[src/rtl/cache_line_arbiter_if.sv]
// Bundle of the I-side, D-side and downstream memory signals of cache_line_arbiter.
// The arbiter takes the slave modport; the caches/memory environment takes master.
interface cache_line_arbiter_if #(
    parameter int s_line = 256,
    parameter int s_addr = 32
);
    logic              i_read;
    logic [s_addr-1:0] i_address;
    logic              i_resp;
    logic [s_line-1:0] i_rdata;

    logic              d_read;
    logic              d_write;
    logic [s_addr-1:0] d_address;
    logic [s_line-1:0] d_wdata;
    logic              d_resp;
    logic [s_line-1:0] d_rdata;

    logic              mem_read;
    logic              mem_write;
    logic [s_addr-1:0] mem_address;
    logic [s_line-1:0] mem_wdata;
    logic              mem_resp;
    logic [s_line-1:0] mem_rdata;

    modport slave (
        input  i_read, i_address, d_read, d_write, d_address, d_wdata, mem_resp, mem_rdata,
        output i_resp, i_rdata, d_resp, d_rdata, mem_read, mem_write, mem_address, mem_wdata
    );

    modport master (
        output i_read, i_address, d_read, d_write, d_address, d_wdata, mem_resp, mem_rdata,
        input  i_resp, i_rdata, d_resp, d_rdata, mem_read, mem_write, mem_address, mem_wdata
    );
endinterface

[src/rtl/cache_line_arbiter.sv]
// Shares one line-wide memory port between I-cache and D-cache, D write-back chained to its refill.
// CACHE_ARB_ROUND_ROBIN_EN selects round-robin arbitration; default is fixed D-over-I priority.
module cache_line_arbiter #(
    parameter int s_line = 256,
    parameter int s_addr = 32
) (
    input logic           clk,
    input logic           rst_n,
    cache_line_arbiter_if.slave bus
);
    localparam logic [1:0] IDLE    = 2'd0;
    localparam logic [1:0] GRANT_I = 2'd1;
    localparam logic [1:0] GRANT_D = 2'd2;

    logic [1:0]        state;
    logic              wb_chain;
    logic              mem_read_q;
    logic              mem_write_q;
    logic [s_addr-1:0] addr_q;
    logic [s_line-1:0] wdata_q;

    logic i_req;
    logic d_req;
    logic take;
    logic favour_d;
    logic pick_d;

    assign i_req = bus.i_read;
    assign d_req = bus.d_read | bus.d_write;
    assign take  = (state == IDLE) && (i_req || d_req);

`ifdef CACHE_ARB_ROUND_ROBIN_EN
    // ptr_d set means D holds priority on the next contended arbitration.
    logic ptr_d;

    always_ff @(posedge clk or negedge rst_n) begin
        if (!rst_n)
            ptr_d <= 1'b0;
        else if (take)
            ptr_d <= !pick_d;
    end

    assign favour_d = ptr_d;
`else
    assign favour_d = 1'b1;
`endif

    // A pending write-back chain forces D ahead of I so its refill follows immediately.
    assign pick_d = d_req && (!i_req || wb_chain || favour_d);

    always_ff @(posedge clk or negedge rst_n) begin
        if (!rst_n) begin
            state       <= IDLE;
            wb_chain    <= 1'b0;
            mem_read_q  <= 1'b0;
            mem_write_q <= 1'b0;
            addr_q      <= '0;
            wdata_q     <= '0;
        end else begin
            case (state)
                IDLE: begin
                    // Either a grant is taken or nothing (and so no D) requested: chain ends.
                    wb_chain <= 1'b0;
                    if (take) begin
                        state       <= pick_d ? GRANT_D : GRANT_I;
                        mem_write_q <= pick_d & bus.d_write;
                        mem_read_q  <= !(pick_d & bus.d_write);
                        addr_q      <= pick_d ? bus.d_address : bus.i_address;
                        if (pick_d)
                            wdata_q <= bus.d_wdata;
                    end
                end
                GRANT_I, GRANT_D: begin
                    if (bus.mem_resp) begin
                        state       <= IDLE;
                        mem_read_q  <= 1'b0;
                        mem_write_q <= 1'b0;
                        wb_chain    <= (state == GRANT_D) & mem_write_q;
                    end
                end
                default: state <= IDLE;
            endcase
        end
    end

    assign bus.mem_read    = mem_read_q;
    assign bus.mem_write   = mem_write_q;
    assign bus.mem_address = addr_q;
    assign bus.mem_wdata   = wdata_q;

    assign bus.i_resp  = (state == GRANT_I) & bus.mem_resp;
    assign bus.d_resp  = (state == GRANT_D) & bus.mem_resp;
    assign bus.i_rdata = bus.mem_rdata;
    assign bus.d_rdata = bus.mem_rdata;
endmodule

[src/flat_wrapper.sv]
// flat-port wrapper written by rule: the top's interface ports become plain ports
module cache_line_arbiter_flat 
#(
    parameter int s_line = 256,
    parameter int s_addr = 32
)
  (clk, rst_n, bus_i_read, bus_i_address, bus_d_read, bus_d_write, bus_d_address, bus_d_wdata, bus_mem_resp, bus_mem_rdata, bus_i_resp, bus_i_rdata, bus_d_resp, bus_d_rdata, bus_mem_read, bus_mem_write, bus_mem_address, bus_mem_wdata);
  cache_line_arbiter_if #(.s_line(s_line), .s_addr(s_addr)) bus_i ();
  input logic clk;
  input logic rst_n;
  input wire logic [$bits(bus_i.i_read)-1:0] bus_i_read;
  input wire logic [$bits(bus_i.i_address)-1:0] bus_i_address;
  input wire logic [$bits(bus_i.d_read)-1:0] bus_d_read;
  input wire logic [$bits(bus_i.d_write)-1:0] bus_d_write;
  input wire logic [$bits(bus_i.d_address)-1:0] bus_d_address;
  input wire logic [$bits(bus_i.d_wdata)-1:0] bus_d_wdata;
  input wire logic [$bits(bus_i.mem_resp)-1:0] bus_mem_resp;
  input wire logic [$bits(bus_i.mem_rdata)-1:0] bus_mem_rdata;
  output wire logic [$bits(bus_i.i_resp)-1:0] bus_i_resp;
  output wire logic [$bits(bus_i.i_rdata)-1:0] bus_i_rdata;
  output wire logic [$bits(bus_i.d_resp)-1:0] bus_d_resp;
  output wire logic [$bits(bus_i.d_rdata)-1:0] bus_d_rdata;
  output wire logic [$bits(bus_i.mem_read)-1:0] bus_mem_read;
  output wire logic [$bits(bus_i.mem_write)-1:0] bus_mem_write;
  output wire logic [$bits(bus_i.mem_address)-1:0] bus_mem_address;
  output wire logic [$bits(bus_i.mem_wdata)-1:0] bus_mem_wdata;
  assign bus_i.i_read = bus_i_read;
  assign bus_i.i_address = bus_i_address;
  assign bus_i.d_read = bus_d_read;
  assign bus_i.d_write = bus_d_write;
  assign bus_i.d_address = bus_d_address;
  assign bus_i.d_wdata = bus_d_wdata;
  assign bus_i.mem_resp = bus_mem_resp;
  assign bus_i.mem_rdata = bus_mem_rdata;
  assign bus_i_resp = bus_i.i_resp;
  assign bus_i_rdata = bus_i.i_rdata;
  assign bus_d_resp = bus_i.d_resp;
  assign bus_d_rdata = bus_i.d_rdata;
  assign bus_mem_read = bus_i.mem_read;
  assign bus_mem_write = bus_i.mem_write;
  assign bus_mem_address = bus_i.mem_address;
  assign bus_mem_wdata = bus_i.mem_wdata;
  cache_line_arbiter #(.s_line(s_line), .s_addr(s_addr)) u_core (.clk(clk), .rst_n(rst_n), .bus(bus_i));
endmodule
[config.mk]
export PLATFORM = asap7
export DESIGN_NAME = cache_line_arbiter_flat
export DESIGN_NICKNAME = d
export VERILOG_FILES = /design/src/rtl/cache_line_arbiter_if.sv /design/src/rtl/cache_line_arbiter.sv /design/src/flat_wrapper.sv
export SDC_FILE = /design/constraint.sdc
export NUM_CORES = 1
export LEC_CHECK = 0
export BUFFER_PORTS_ARGS = -buffer_cell BUFx2_ASAP7_75t_R
export CORE_AREA = 1 1 45.9 46.1
export CORNER = TC
export DETAILED_ROUTE_END_ITERATION = 10
export DIE_AREA = 0 0 46.9 47.1
export PLACE_DENSITY = 0.36
export SLEW_MARGIN = 10
export SYNTH_ARGS = -nofsm -noshare
export SYNTH_HDL_FRONTEND = slang
export SYNTH_SLANG_ARGS = --single-unit
[constraint.sdc]
# times in ps, capacitances in fF
create_clock -name clk -period 250 [get_ports clk]
set_input_delay 25 -clock clk [delete_from_list [all_inputs] [get_ports clk]]
set_output_delay 25 -clock clk [all_outputs]
set_load 0.5 [all_outputs]
Word-level counts from Yosys, hierarchy flattened
Cells that the tools add are included.
Widths: inputs -> output; s select.
{"block": "totals", "ff_bits": 292, "latchBits": 0, "ramBits": 0, "rom_bits": 0, "out_inout_bits": 804, "word_cells": 33, "memories": 0}
{"block": "op_classes", "addsub": 0, "multipliers": 0, "div": 0, "order_cmp": 0, "eq_ne": 4, "n_shift": 0, "muxes": 10, "n_bitwise": 4, "n_reduce_logical": 10}
{"cell": "$mux 32", "n": 1}
{"cell": "$mux 2", "n": 3}
{"cell": "$reduce_and 3->1", "n": 2}
{"cell": "$pmux 1 s2", "n": 2}
{"cell": "$pmux 2 s2", "n": 1}
{"cell": "$reduce_and 2->1", "n": 2}
{"cell": "$and 1x1->1", "n": 3}
{"cell": "$mux 1", "n": 3}
{"cell": "$eq 2x1->1 const B", "n": 1}
{"cell": "$eq 2x2->1 const B", "n": 1}
{"cell": "$logic_not 2->1", "n": 1}
{"cell": "$ne 2x1->1 const B", "n": 1}
{"cell": "$ne 2x2->1 const B", "n": 1}
{"cell": "$reduce_bool 2->1", "n": 1}
{"cell": "$reduce_or 2->1", "n": 1}
{"cell": "$logic_and 1x1->1", "n": 1}
{"cell": "$logic_not 1->1", "n": 1}
{"cell": "$logic_or 1x1->1", "n": 1}
{"cell": "$or 1x1->1", "n": 1}

Depth between registers and ports, before layout
Gate-level depths: netlist of run 1.
{"block": "depth", "depth_word": 5, "ltp_mapped": 7, "ltp_nobuf": 3}

Worst setup path after synthesis of run 1
Ideal clock, no wire load.
{"block": "synth_timing", "path_kind": "reg2reg", "start": "reg u_core.state[0]", "end": "reg u_core.wdata_q[10], in the netlist u_core.bus.mem_wdata[10]", "t_arrival_ps": 218.9, "path_slack_ps": 12.3, "stages_incl_launch_ff": 8, "n_path_buf": 4, "synth_period_minus_slack_ps": 237.7, "cell_sequence": "DFFASRHQNx1 BUFx4f OA211x2 BUFx6f BUFx12f BUFx12f NOR2x1 AO21x2"}
{"block": "synth_between", "elab_chain_len": 3}
{"element": "start: declaration", "line": "cache_line_arbiter.sv:15", "source": "logic [1:0] state;"}
{"element": "start signal: assignment", "line": "cache_line_arbiter.sv:65", "source": "state <= pick_d ? GRANT_D : GRANT_I;"}
{"element": "$logic_not 2->1 (*)", "line": "cache_line_arbiter.sv:30, cache_line_arbiter.sv:60"}
{"element": "$logic_and 1x1->1", "line": "cache_line_arbiter.sv:30", "source": "assign take = (state == IDLE) && (i_req || d_req);"}
{"element": "$reduce_and 3->1 (no source line) (*)"}
{"element": "end signal: assignment", "line": "cache_line_arbiter.sv:70", "source": "wdata_q <= bus.d_wdata;"}
{"element": "end: declaration", "line": "cache_line_arbiter.sv:20", "source": "logic [s_line-1:0] wdata_q;"}
Mark *: on every way between the ends. The rest lies on a longest branch, timed or not.
A chain may end at the register's enable or synchronous reset.

Final worst setup path of run 1
{"block": "layout_timing", "start": "reg u_core.state[0]", "end": "reg u_core.wdata_q[60], in the netlist u_core.bus.mem_wdata[60]"}
The elaborated chain is that of the path after synthesis.

==> results of run 1 <==
==> state kept, by name, indices dropped and copies added (netlist names) <==
register	count
u_core.bus.mem_read	1
u_core.bus.mem_write	1
u_core.bus.mem_address	32
u_core.bus.mem_wdata	256
u_core.state	2
==> Yosys cell counts <==
cell type    count  area (um2)
BUFx2          531        38.7
INVx1          294        12.9
DFFASRHQNx1    292         111
NOR2x1         260        22.7
AO21x2         230        23.5
OA21x2          66        6.74
AO21x1          60        5.25
OR3x1           33        2.89
BUFx3           31        2.71
BUFx12f         22        5.77
BUFx6f           7        1.02
AND3x1           3       0.262
NAND2x1          2       0.175
OA211x2          2       0.233
AND2x2           1      0.0875
BUFx4f           1       0.117
MAJx2            1       0.131
OAI21x1          1       0.117
TIEHIx1          1      0.0437
==> what timing repair did <==
| action | in CTS | in global routing |
|---|---|---|
| setup buffers | 18 | 24 |
| setup endpoints to repair | 177 | 258 |
| endpoints found under the hold margin | 510 | 283 |
| pin swaps | 20 | 9 |
| gates resized for setup | 142 | 193 |
| hold buffers | 543 | 340 |
| cloned | 18 | 25 |
==> cells in the final DEF (no fill, tap or decap) <==
| cell | instances |
|---|---|
| INVx1 | 279 |
| BUFx3 | 39 |
| BUFx8 | 2 |
| INVx6 | 2 |
| AO21x1 | 60 |
| INVx2 | 15 |
| OA21x2 | 66 |
| AND2x2 | 1 |
| BUFx4 | 18 |
| BUFx6f | 34 |
| CKINVDCx6p67 | 1 |
| INVx3 | 3 |
| MAJx2 | 1 |
| NOR2x1 | 99 |
| NAND2x1 | 2 |
| BUFx16f | 6 |
| OA211x2 | 2 |
| BUFx2 | 1493 |
| AND3x1 | 3 |
| OAI21x1 | 1 |
| BUFx12f | 46 |
| INVx8 | 1 |
| AO21x2 | 230 |
| INVx5 | 2 |
| NOR2x2 | 161 |
| TIEHIx1 | 292 |
| OR3x1 | 33 |
| BUFx4f | 9 |
| BUFx10 | 5 |
| BUFx24 | 18 |
| DFFASRHQNx1 | 292 |
==> worst reg2reg max path, stage delays in order, from the launching register on <==
cell and delay, ps:
DFFASRHQNx1 61, OA211x2 52, BUFx6f 30, BUFx12f 22
BUFx16f 26, BUFx6f 38, NOR2x2 9, AO21x2 17
==> final timing paths <==
| check | from | endpoint | slack (ps) | cells after the start |
|---|---|---|---|---|
| max | u_core.state[0] | u_core.bus.mem_wdata[60] | -22 | 7 |
| min | bus_d_wdata[236] | u_core.bus.mem_wdata[236] | 5 | 5 |
| max reg2reg | u_core.state[0] | u_core.bus.mem_wdata[60] | -22 | 7 |
| min reg2reg | u_core.bus.mem_wdata[1] | u_core.bus.mem_wdata[1] | 76 | 2 |
| max in group asynchronous | rst_n | u_core.bus.mem_wdata[107] | 100 | 6 |
| min in group asynchronous | rst_n | u_core.bus.mem_wdata[25] | 26 | 5 |
==> power by group through the flow <==
stage	combinational, mW	sequential [mW]	clock, mW
after floorplan	1.32	2.08	0
after global placement	2.04	2.13	0
after detailed placement	2.04	2.12	0
after CTS	2.37	2.13	1.53
after global routing	2.80	2.21	1.58
final	2.61	2.18	1.49
==> per-stage QoR <==
step	hold WS (ps)	setup TNS (ps)	setup WS (ps)
after global placement	33.7	-904	-20.3
after CTS	-36.8	-3586	-22.9
final	4.65	-2123	-21.6
after global routing	0.0963	-6878	-40.2
after floorplan	3.84	0	12.3
after detailed placement	33.7	-1224	-28.2
==> metal layers <==
| metal | up-vias | routed length, um | track usage |
|---|---|---|---|
| M4 | 693 | 1810 | 0.0511 |
| M5 | 477 | 577 | 0.0150 |
| M1 | 7472 | - | - |
| M2 | 10800 | 4210 | 0.115 |
| M6 | 10 | 491 | 0.0257 |
| M3 | 1215 | 3910 | 0.0784 |
| M7 | - | 1 | 0 |
==> layout make-up <==
type,count,area [um2]
Tap cell,416,12.1
Sequential cell,292,111
Multi-Input combinational cell,659,71.5
Tie cell,292,12.8
Timing Repair Buffer,1641,134
Inverter,294,13.1
Clock buffer,29,9.78
Fill cell,8525,1650
Clock inverter,9,1.15
==> cell families (layout without fill, tap and decap cells) <==
logic type | after synthesis | after routing | share of synthesized area
fa+ha+maj | 1 | 1 | 0.000561
compound gates | 359 | 359 | 0.153
other cells | 1 | 292 | 0.000187
flops | 292 | 292 | 0.473
simple gates | 299 | 299 | 0.112
buf+inv | 886 | 1973 | 0.261
==> results by group, run 1 <==
Global routing
  – First-pass GRT wire length: around 14 mm
  – Gr usage total: 0.0544
  – Pin count of the biggest net entering global routing: just over 50
  – Global route total overflow: 0
  – Vias in the first global route: about 18000

Layout
  – Fin util: 0.181
  – Post-layout nets: between 3000 and 4000
  – Share of cells above drive strength 1: 0.670
  – Number of diodes: 0
  – Post-route design area: ~360 um2
  – Area grow syn2layout: 55.8%
  – Finished Layout Cells: 3632

Place
  – IO Port Bufs: approximately 600
  – GP Congestion: 0.560
  – DP Area: roughly 260 um2
  – Placed Cells: 2632
  – Hpwl dp: between 8 and 9 mm

Floorplan
  – Io pins: between 1000 and 1500
  – # rows: 166
  – Initial Utilization: 0.116
  – Die footprint: between 2000 and 2500 um2
  – Die height: between 40 and 50 um
  – Core Area: 2010 um2
  – Chip Width: approximately 47 um

Power
  – Switching share of power: 0.329
  – P_int: around 4.2 mW
  – Peak VDD IR: around 5.6 mV
  – Switching power: about 2.1 mW
  – Clock power share: 0.237
  – Pwr dens: between 15000 and 20000 nW/um2
  – Tot Pwr: between 6 and 7 mW
  – Leak pwr: between 200 and 300 nW
  – Flop pwr share: 0.348
  – Combinational share of power: 0.416

Timing
  – Fmax: around 3700 MHz
  – Fin. max-slew vios: 0
  – Fin crit period: about 270 ps
  – Setup ws final: -21.6 ps
  – RSZ-0062 raised after global routing: true
  – Clock Skews: ~8.1 ps
  – Count of final hold-check violations: 0
  – Tcrit/Tclk final: 1.09
  – Count of final setup violators: approximately 210
  – Worst rel slew slack: 0.476
  – Least-Margin Pin Slew: around 170 ps

Route
  – Post-route DRC: 0
  – Routed vias/inst: 5.70
  – Via count: between 20000 and 25000
  – Detailed Routing Iterations Pass 1: 4
  – Starting DRT DRC Count: 299
  – WL final: around 11 mm
  – WL/cell: between 3 and 4 um
  – Post-DRT Antenna Nets: 0

Logic synthesis
  – Synthesis-stage register bit count: roughly 300
  – Yosys warnings: 1
  – Post-Syn Instances: 1838
  – Post-synth cell types: 19
  – Post-synthesis sequential area ratio: 0.473
  – Mapped cell area: around 230 um2
  – Post-Syn Area per Cell: 0.127 um2

Worst setup path
  – Bufs and invs on worst path: 4
  – Critical Path Max Stage Delay: roughly 60 ps
  – Cells along the critical path: OA211x2 > BUFx6f > BUFx12f > BUFx16f > BUFx6f > NOR2x2 > AO21x2
  – Crit path max-delay family: buffers and inverters
  – Critical Path Start Type: flip-flop
  – CP max FO: 8
  – Critical path type: reg2reg
  – Most frequent CP cell: BUFx6f
  – Crit-path slowest cell: DFFASRHQNx1
  – CP arrival: roughly 340 ps
  – Data required, critical path: 316 ps
  – CP endpoint kind: flip-flop

CTS
  – CTS Buf Count: 21
  – Reg clk slew, reported paths: ~17 ps
  – CTS tree: done
  – CTS root buffer: BUFx16f
  – CTS sink cnt: roughly 290
  – Worst skew pair latency: 84 ps
  – H-tree depth: 1
  – CTS Buffer Depth: 3

Flow run
  – Max Cap Viol: 0

Outcome
  – Failing checks: negative setup slack
  – Status: finished with violations

Hold path
  – Hold crit path type: in2reg
No activity file was read; power rests on OpenSTA's default activity.
==> inputs of run 2 (changes only) <==
--- a/config.mk
+++ b/config.mk
@@ -6,10 +6,10 @@
 export NUM_CORES = 1
 export LEC_CHECK = 0
 export BUFFER_PORTS_ARGS = -buffer_cell BUFx2_ASAP7_75t_R
-export CORE_AREA = 1 1 45.9 46.1
+export CORE_AREA = 1 1 46.7 46.9
 export CORNER = TC
 export DETAILED_ROUTE_END_ITERATION = 10
-export DIE_AREA = 0 0 46.9 47.1
+export DIE_AREA = 0 0 47.7 47.9
 export PLACE_DENSITY = 0.36
 export SLEW_MARGIN = 10
 export SYNTH_ARGS = -nofsm -noshare
==> constraint.sdc (replaced) <==
# times in ps, capacitances in fF
create_clock -name clk -period 236 [get_ports clk]
set_input_delay 23.6 -clock clk [delete_from_list [all_inputs] [get_ports clk]]
set_output_delay 23.6 -clock clk [all_outputs]
set_load 0.5 [all_outputs]
==> run 2 against run 1 <==
Register-to-register slack got worse by 3 ps. Sequential power rose by 3%. Non-clock buffer count fell by 40. Final area fell by 3.3%. Largest power group unchanged. The run still ends with negative setup slack unresolved. Critical path depth fell by 1. Flip-flop and latch count did not move. Critical path type unchanged. Sequential share of layout area rose by 1.0 points. Die area rose by 3.4%. Global-route usage barely moved. Via count fell by 0.42%.
==> results by group, run 2 (same netlist as run 1, synthesis figures left out) <==
Outcome
  – Status: finished with violations (unchanged)
  – Failing checks: negative setup slack (unchanged)

Layout
  – Most frequent cells in the layout: BUFx2, DFFASRHQNx1, TIEHIx1 (unchanged)
  – Area occupied by multi-input gates: 64.4 um2 (was 71.5 um2)
  – Post-layout nets: 3744 (was 3783)
  – FF/Latch Area: 111 um2 (unchanged)
  – Share of cells above drive strength 1: 0.624 (was 0.670)
  – Number of diodes: 0 (unchanged)
  – Number of flip-flops in the largest register: 256 (unchanged)
  – Fill cell count: 8830 (was 8525)
  – Commonest non-fill, non-tap cell in the layout: BUFx2 (unchanged)
  – Post-route design area: 353 um2 (was 365 um2)
  – Area grow syn2layout: 50.7% (was 55.8%)

Global routing
  – Vias in the first global route: 17500 (was 17600)
  – Global route total overflow: 0 (unchanged)
  – Pin count of the biggest net entering global routing: 50 (was 51)
  – First-pass GRT wire length: 14.2 mm (was 13.9 mm)
  – Gr usage total: 0.0544 (about the same)

Power
  – Tot Pwr: 6.50 mW (was 6.28 mW)
  – Leak pwr: 264 nW (was 278 nW)
  – Pwr dens: 18400 nW/um2 (was 17200 nW/um2)
  – Peak VDD IR: 5.69 mV (was 5.59 mV)

CTS
  – CTS Buf Count: 22 (was 21)
  – Reg clk slew, reported paths: 15 ps (was 17 ps)
  – CTS sink cnt: 292 (unchanged)
  – H-tree depth: 1 (unchanged)
  – CTS root buffer: BUFx16f (unchanged)
  – Worst skew pair latency: 87 ps (was 84 ps)
  – CTS Buffer Depth: 3 (unchanged)
  – CTS tree: done (unchanged)

Route
  – Starting DRT DRC Count: 306 (was 299)
  – Post-route DRC: 0 (unchanged)
  – Routed vias/inst: 5.73 (was 5.70)
  – WL final: 11.1 mm (was 11.0 mm)
  – Via count: 20600 (was 20700)
  – WL/cell: 3.10 um (was 3.03 um)
  – Detailed Routing Iterations Pass 1: 4 (unchanged)
  – Post-DRT Antenna Nets: 0 (unchanged)

Worst setup path
  – Data required, critical path: 301 ps (was 316 ps)
  – Crit Reg-Reg Endpoint: u_core.bus.mem_wdata[77] (was u_core.bus.mem_wdata[60])
  – Critical Path Start Type: flip-flop (unchanged)
  – R2R depth: 6 (was 7)
  – R2r setup slk: -25 ps (was -22 ps)
  – Critical path type: reg2reg (unchanged)
  – Worst Setup EP: u_core.bus.mem_wdata[77] (was u_core.bus.mem_wdata[60])
  – CP arrival: 326 ps (was 338 ps)
  – CP max FO: 12 (was 8)
  – CP startpoint: u_core.state[0] (unchanged)
  – CP endpoint kind: flip-flop (unchanged)
  – Worst R2R Start: u_core.state[0] (unchanged)

Timing
  – Least-Margin Pin Slew: 189 ps (was 168 ps)
  – Clock Skews: 8.05 ps (was 8.06 ps)
  – Fin. max-slew vios: 0 (unchanged)
  – Count of final setup violators: 254 (was 214)
  – Tcrit/Tclk final: 1.11 (was 1.09)
  – Worst rel slew slack: 0.411 (was 0.476)
  – Setup TNS: -3746 ps (was -2123 ps)
  – Setup ws final: -25.0 ps (was -21.6 ps)
  – RSZ-0062 raised after global routing: true (unchanged)
  – Fin crit period: 261 ps (was 272 ps)
  – Worst hold slack: 5.82 ps (was 4.65 ps)
  – Fmax: 3830 MHz (was 3680 MHz)
  – Count of final hold-check violations: 0 (unchanged)

Floorplan
  – Chip Width: 47.7 um (was 46.9 um)
  – Initial Utilization: 0.112 (was 0.116)
  – Core Area: 2080 um2 (was 2010 um2)
  – Io pins: 1386 (unchanged)
  – Die footprint: 2280 um2 (was 2210 um2)
  – Die height: 47.9 um (was 47.1 um)
  – # rows: 169 (was 166)

Flow run
  – Max Cap Viol: 0 (unchanged)

Place
  – GP Congestion: 0.553 (was 0.560)
  – Hpwl dp: 8.60 mm (was 8.40 mm)
  – DP Area: 263 um2 (was 264 um2)
  – IO Port Bufs: 617 (unchanged)
  – Setup WS pre-CTS: -26.5 ps (was -28.2 ps)

Hold path
  – Hold crit path type: in2reg (unchanged)
-- run 2: worst min-delay path by stage --
stage,start,endpoint,cells after the start
global placement,rst_n,u_core.bus.mem_wdata[199],1
finish,bus_d_wdata[6],u_core.bus.mem_wdata[6],4
CTS,bus_d_address[29],u_core.bus.mem_address[29],3
detailed placement,rst_n,u_core.bus.mem_wdata[199],1
global route,bus_i_address[4],u_core.bus.mem_address[4],4
floorplan,rst_n,u_core.bus.mem_address[0],0
-- run 2: area by class of cell --
| class | count | area share |
|---|---|---|
| inverter | 294 | 0.0367 |
| tap | 423 | 0.0350 |
| timing repair buffer | 1601 | 0.362 |
| sequential | 292 | 0.314 |
| multi-input combinational | 659 | 0.182 |
| clock buffer | 31 | 0.0305 |
| clock inverter | 7 | 0.00327 |
| tie | 292 | 0.0362 |
-- run 2: stage by stage --
step | util | std cells
6_report | 0.169 | 3599
5_1_grt | 0.169 | 3599
4_1_cts | 0.155 | 3248
3_5_place_dp | 0.126 | 2634
3_3_place_gp | 0.126 | 2634
2_1_floorplan | - | 2129
-- run 2: layer usage --
| metal | routed length, um | GRT usage | vias up | share of wire |
|---|---|---|---|---|
| M1 | - | - | 7393 | - |
| M2 | 4270 | 0.118 | 10800 | 0.38 |
| M3 | 3820 | 0.0753 | 1296 | 0.34 |
| M4 | 2050 | 0.0524 | 751 | 0.18 |
| M5 | 599 | 0.0181 | 414 | 0.054 |
| M6 | 413 | 0.0208 | 8 | 0.037 |
| M7 | 0 | 0 | - | 0 |
-- run 2: power breakdown --
group	internal [mW]	switching (mW)	leakage, nW	total (mW)
Sequential	1.91	0.340	50.5	2.25
Combinational	1.49	1.09	195	2.58
Clock	1.03	0.636	18.1	1.67
Total	4.43	2.07	264	6.50
-- run 2: what timing repair did --
item / 4_1_cts / 5_1_grt
endpoints found under the setup margin: 283 / 295
hold endpoints to repair: 445 / 279
setup buffers: 10 / 13
gates resized for setup: 99 / 70
cloned: 25 / 9
pin swaps: 3 / 2
hold buffers: 544 / 330
-- run 2: critical path, stage by stage, from the launching register on --
cell and delay (ps):
DFFASRHQNx1 60, OA211x2 49, BUFx3 24, BUFx12f 20, BUFx12f 29, NOR2x2 15, AO21x2 17
==> inputs of run 3 (changes only) <==
--- a/config.mk
+++ b/config.mk
@@ -5,12 +5,13 @@
 export SDC_FILE = /design/constraint.sdc
 export NUM_CORES = 1
 export LEC_CHECK = 0
-export BUFFER_PORTS_ARGS = -buffer_cell BUFx2_ASAP7_75t_R
-export CORE_AREA = 1 1 46.7 46.9
+export CORE_AREA = 1 1 47 47.2
 export CORNER = TC
 export DETAILED_ROUTE_END_ITERATION = 10
-export DIE_AREA = 0 0 47.7 47.9
-export PLACE_DENSITY = 0.36
+export DIE_AREA = 0 0 48 48.2
+export DONT_BUFFER_PORTS = 1
+export PLACE_DENSITY = 0.3
+export REMOVE_ABC_BUFFERS = 1
 export SLEW_MARGIN = 10
 export SYNTH_ARGS = -nofsm -noshare
 export SYNTH_HDL_FRONTEND = slang
==> run 3 against run 2 <==
The run ends with negative hold slack, negative setup slack unresolved. Combinational power fell by 27%. Via count is 5.6% lower. Non-clock buffer count is 641 lower. Worst hold slack lost 16 ps. Clock power shrank 2%. Cell count is 18% lower. First-iteration DRC count grew 39%. Critical endpoint is now u_core.bus.mem_wdata[134].
==> results by group, run 3 (same netlist as run 1, synthesis figures left out) <==
Outcome
  – Status: finished with violations (unchanged)
  – Failing checks: negative hold slack, negative setup slack (was negative setup slack)

Layout
  – Most frequent cells in the layout: BUFx2, INVx1, DFFASRHQNx1, TIEHIx1, NOR2x1 (was BUFx2, DFFASRHQNx1, TIEHIx1)
  – Number of flip-flops in the largest register: 256 (unchanged)
  – Commonest non-fill, non-tap cell in the layout: BUFx2 (unchanged)
  – Area grow syn2layout: 27.1% (was 50.7%)
  – Fin util: 0.141 (was 0.169)
  – Share of cells above drive strength 1: 0.515 (was 0.624)
  – Finished Layout Cells: 2960 (was 3599)
  – Fill cell count: 8561 (was 8830)
  – Number of diodes: 0 (unchanged)
  – Post-layout nets: 3102 (was 3744)

Floorplan
  – Io pins: 1386 (unchanged)
  – Core Area: 2110 um2 (was 2080 um2)
  – Initial Utilization: 0.111 (was 0.112)
  – Chip Width: 48 um (was 47.7 um)
  – Die height: 48.2 um (was 47.9 um)
  – Die footprint: 2310 um2 (was 2280 um2)
  – # rows: 170 (was 169)

CTS
  – CTS root buffer: BUFx16f (unchanged)
  – H-tree depth: 1 (unchanged)
  – CTS tree: done (unchanged)
  – CTS sink cnt: 292 (unchanged)
  – CTS Buffer Depth: 3 (unchanged)
  – Reg clk slew, reported paths: 18 ps (was 15 ps)
  – Worst skew pair latency: 82 ps (was 87 ps)
  – CTS Buf Count: 21 (was 22)

Timing
  – RSZ-0062 raised after global routing: true (unchanged)
  – Fin crit period: 254 ps (was 261 ps)
  – Count of final hold-check violations: 63 (was 0)
  – Setup ws final: -18.2 ps (was -25.0 ps)
  – Clock Skews: 6.87 ps (was 8.05 ps)
  – Count of final setup violators: 186 (was 254)
  – Worst rel slew slack: 0.388 (was 0.411)
  – Tcrit/Tclk final: 1.08 (was 1.11)
  – Setup TNS: -993 ps (was -3746 ps)
  – Least-Margin Pin Slew: 196 ps (was 189 ps)
  – Worst hold slack: -9.79 ps (was 5.82 ps)
  – Fmax: 3930 MHz (was 3830 MHz)
  – Fin. max-slew vios: 0 (unchanged)

Global routing
  – First-pass GRT wire length: 29.8 mm (was 14.2 mm)
  – Vias in the first global route: 14700 (was 17500)
  – Gr usage total: 0.132 (was 0.0544)
  – Global route total overflow: 0 (unchanged)
  – Pin count of the biggest net entering global routing: 84 (was 50)

Flow run
  – Max Cap Viol: 0 (unchanged)

Place
  – IO Port Bufs: 0 (was 617)
  – GP Congestion: 0.634 (was 0.553)
  – Hpwl dp: 23.8 mm (was 8.60 mm)
  – Placed Cells: 2013 (was 2634)
  – Setup WS pre-CTS: -14.2 ps (was -26.5 ps)

Route
  – WL/cell: 8.99 um (was 3.10 um)
  – Post-route DRC: 0 (unchanged)
  – Starting DRT DRC Count: 424 (was 306)
  – Detailed Routing Iterations Pass 1: 4 (unchanged)
  – Post-DRT Antenna Nets: 0 (unchanged)
  – Via count: 19500 (was 20600)
  – Routed vias/inst: 6.58 (was 5.73)
  – WL final: 26.6 mm (was 11.1 mm)

Worst setup path
  – Critical path type: reg2reg (unchanged)
  – Cells along the critical path: OA211x2 > BUFx12f > BUFx12f > NOR2x1 > AO21x2 (was OA211x2 > BUFx3 > BUFx12f > BUFx12f > NOR2x2 > AO21x2)
  – Data required, critical path: 299 ps (was 301 ps)
  – Most frequent CP cell: BUFx12f (unchanged)
  – CP arrival: 317 ps (was 326 ps)
  – CP endpoint kind: flip-flop (unchanged)
  – Critical Path Start Type: flip-flop (unchanged)
  – CP max FO: 35 (was 12)
  – Crit-path slowest cell: DFFASRHQNx1 (unchanged)
  – Critical Path Max Stage Delay: 59 ps (was 60 ps)

Power
  – Leak pwr: 203 nW (was 264 nW)
  – Pwr dens: 19400 nW/um2 (was 18400 nW/um2)
  – Peak VDD IR: 5.66 mV (was 5.69 mV)

Hold path
  – Hold crit path type: in2reg (unchanged)
## run 3: final timing paths
kind	start	endpoint	slack, ps	cells after the start
worst min-delay path	bus_d_wdata[147]	u_core.bus.mem_wdata[147]	-10	4
worst max register to register	u_core.state[1]	u_core.bus.mem_wdata[134]	-18	5
max in group asynchronous	rst_n	u_core.bus.mem_wdata[174]	140	5
min in group asynchronous	rst_n	u_core.bus.mem_wdata[147]	19	5
worst max-delay path	u_core.state[1]	u_core.bus.mem_wdata[134]	-18	5
worst min register to register	u_core.bus.mem_wdata[230]	u_core.bus.mem_wdata[230]	77	2
## run 3: power breakdown
| group | internal [mW] | switching, mW | total [mW] |
|---|---|---|---|
| clock | 1.01 | 0.620 | 1.63 |
| combinational | 0.929 | 0.963 | 1.89 |
| sequential | 1.91 | 0.331 | 2.24 |
## run 3: per-layer routing
metal  part of all wire  up-vias  GRT usage  routed length, um
M1                    -     6109          -                  -
M2                 0.15     9591      0.107               4110
M3                 0.19     1798      0.100               4970
M4                 0.28     1382      0.209               7320
M5                 0.24      423      0.194               6460
M6                0.093      166      0.113               2480
M7                0.048        -     0.0518               1260
## run 3: stage by stage
stage | cell area, um2 | total power [mW] | hold WS, ps
after floorplan | 198 | 3.26 | 2.44
after global placement | 217 | 3.90 | 29.9
after detailed placement | 217 | 3.89 | 27.8
after CTS | 261 | 5.74 | -55.7
after global routing | 297 | 6.05 | -19.8
final | 297 | 5.76 | -9.79
## run 3: repair_timing
action,CTS,global route
pin swaps,2,0
cloned,1,0
endpoints found under the hold margin,461,287
hold buffers,412,495
endpoints found under the setup margin,196,255
setup buffers,2,0
## run 3: final cells by class
cell class / instances / area [um2] / area share
clock buffer: 32 / 10.7 / 0.0359
clock inverter: 5 / 0.642 / 0.00216
inverter: 294 / 12.9 / 0.0433
multi-input combinational: 659 / 62.6 / 0.211
sequential: 292 / 111 / 0.372
tap: 426 / 12.4 / 0.0418
tie: 292 / 12.8 / 0.0429
timing repair buffer: 960 / 74.7 / 0.251
## run 3: worst max-delay path, delay by kind of cell (launching register included)
family,cells,cell delay (ps)
flops,1,59
compound gates,2,76
buf+inv,2,57
simple gates,1,17
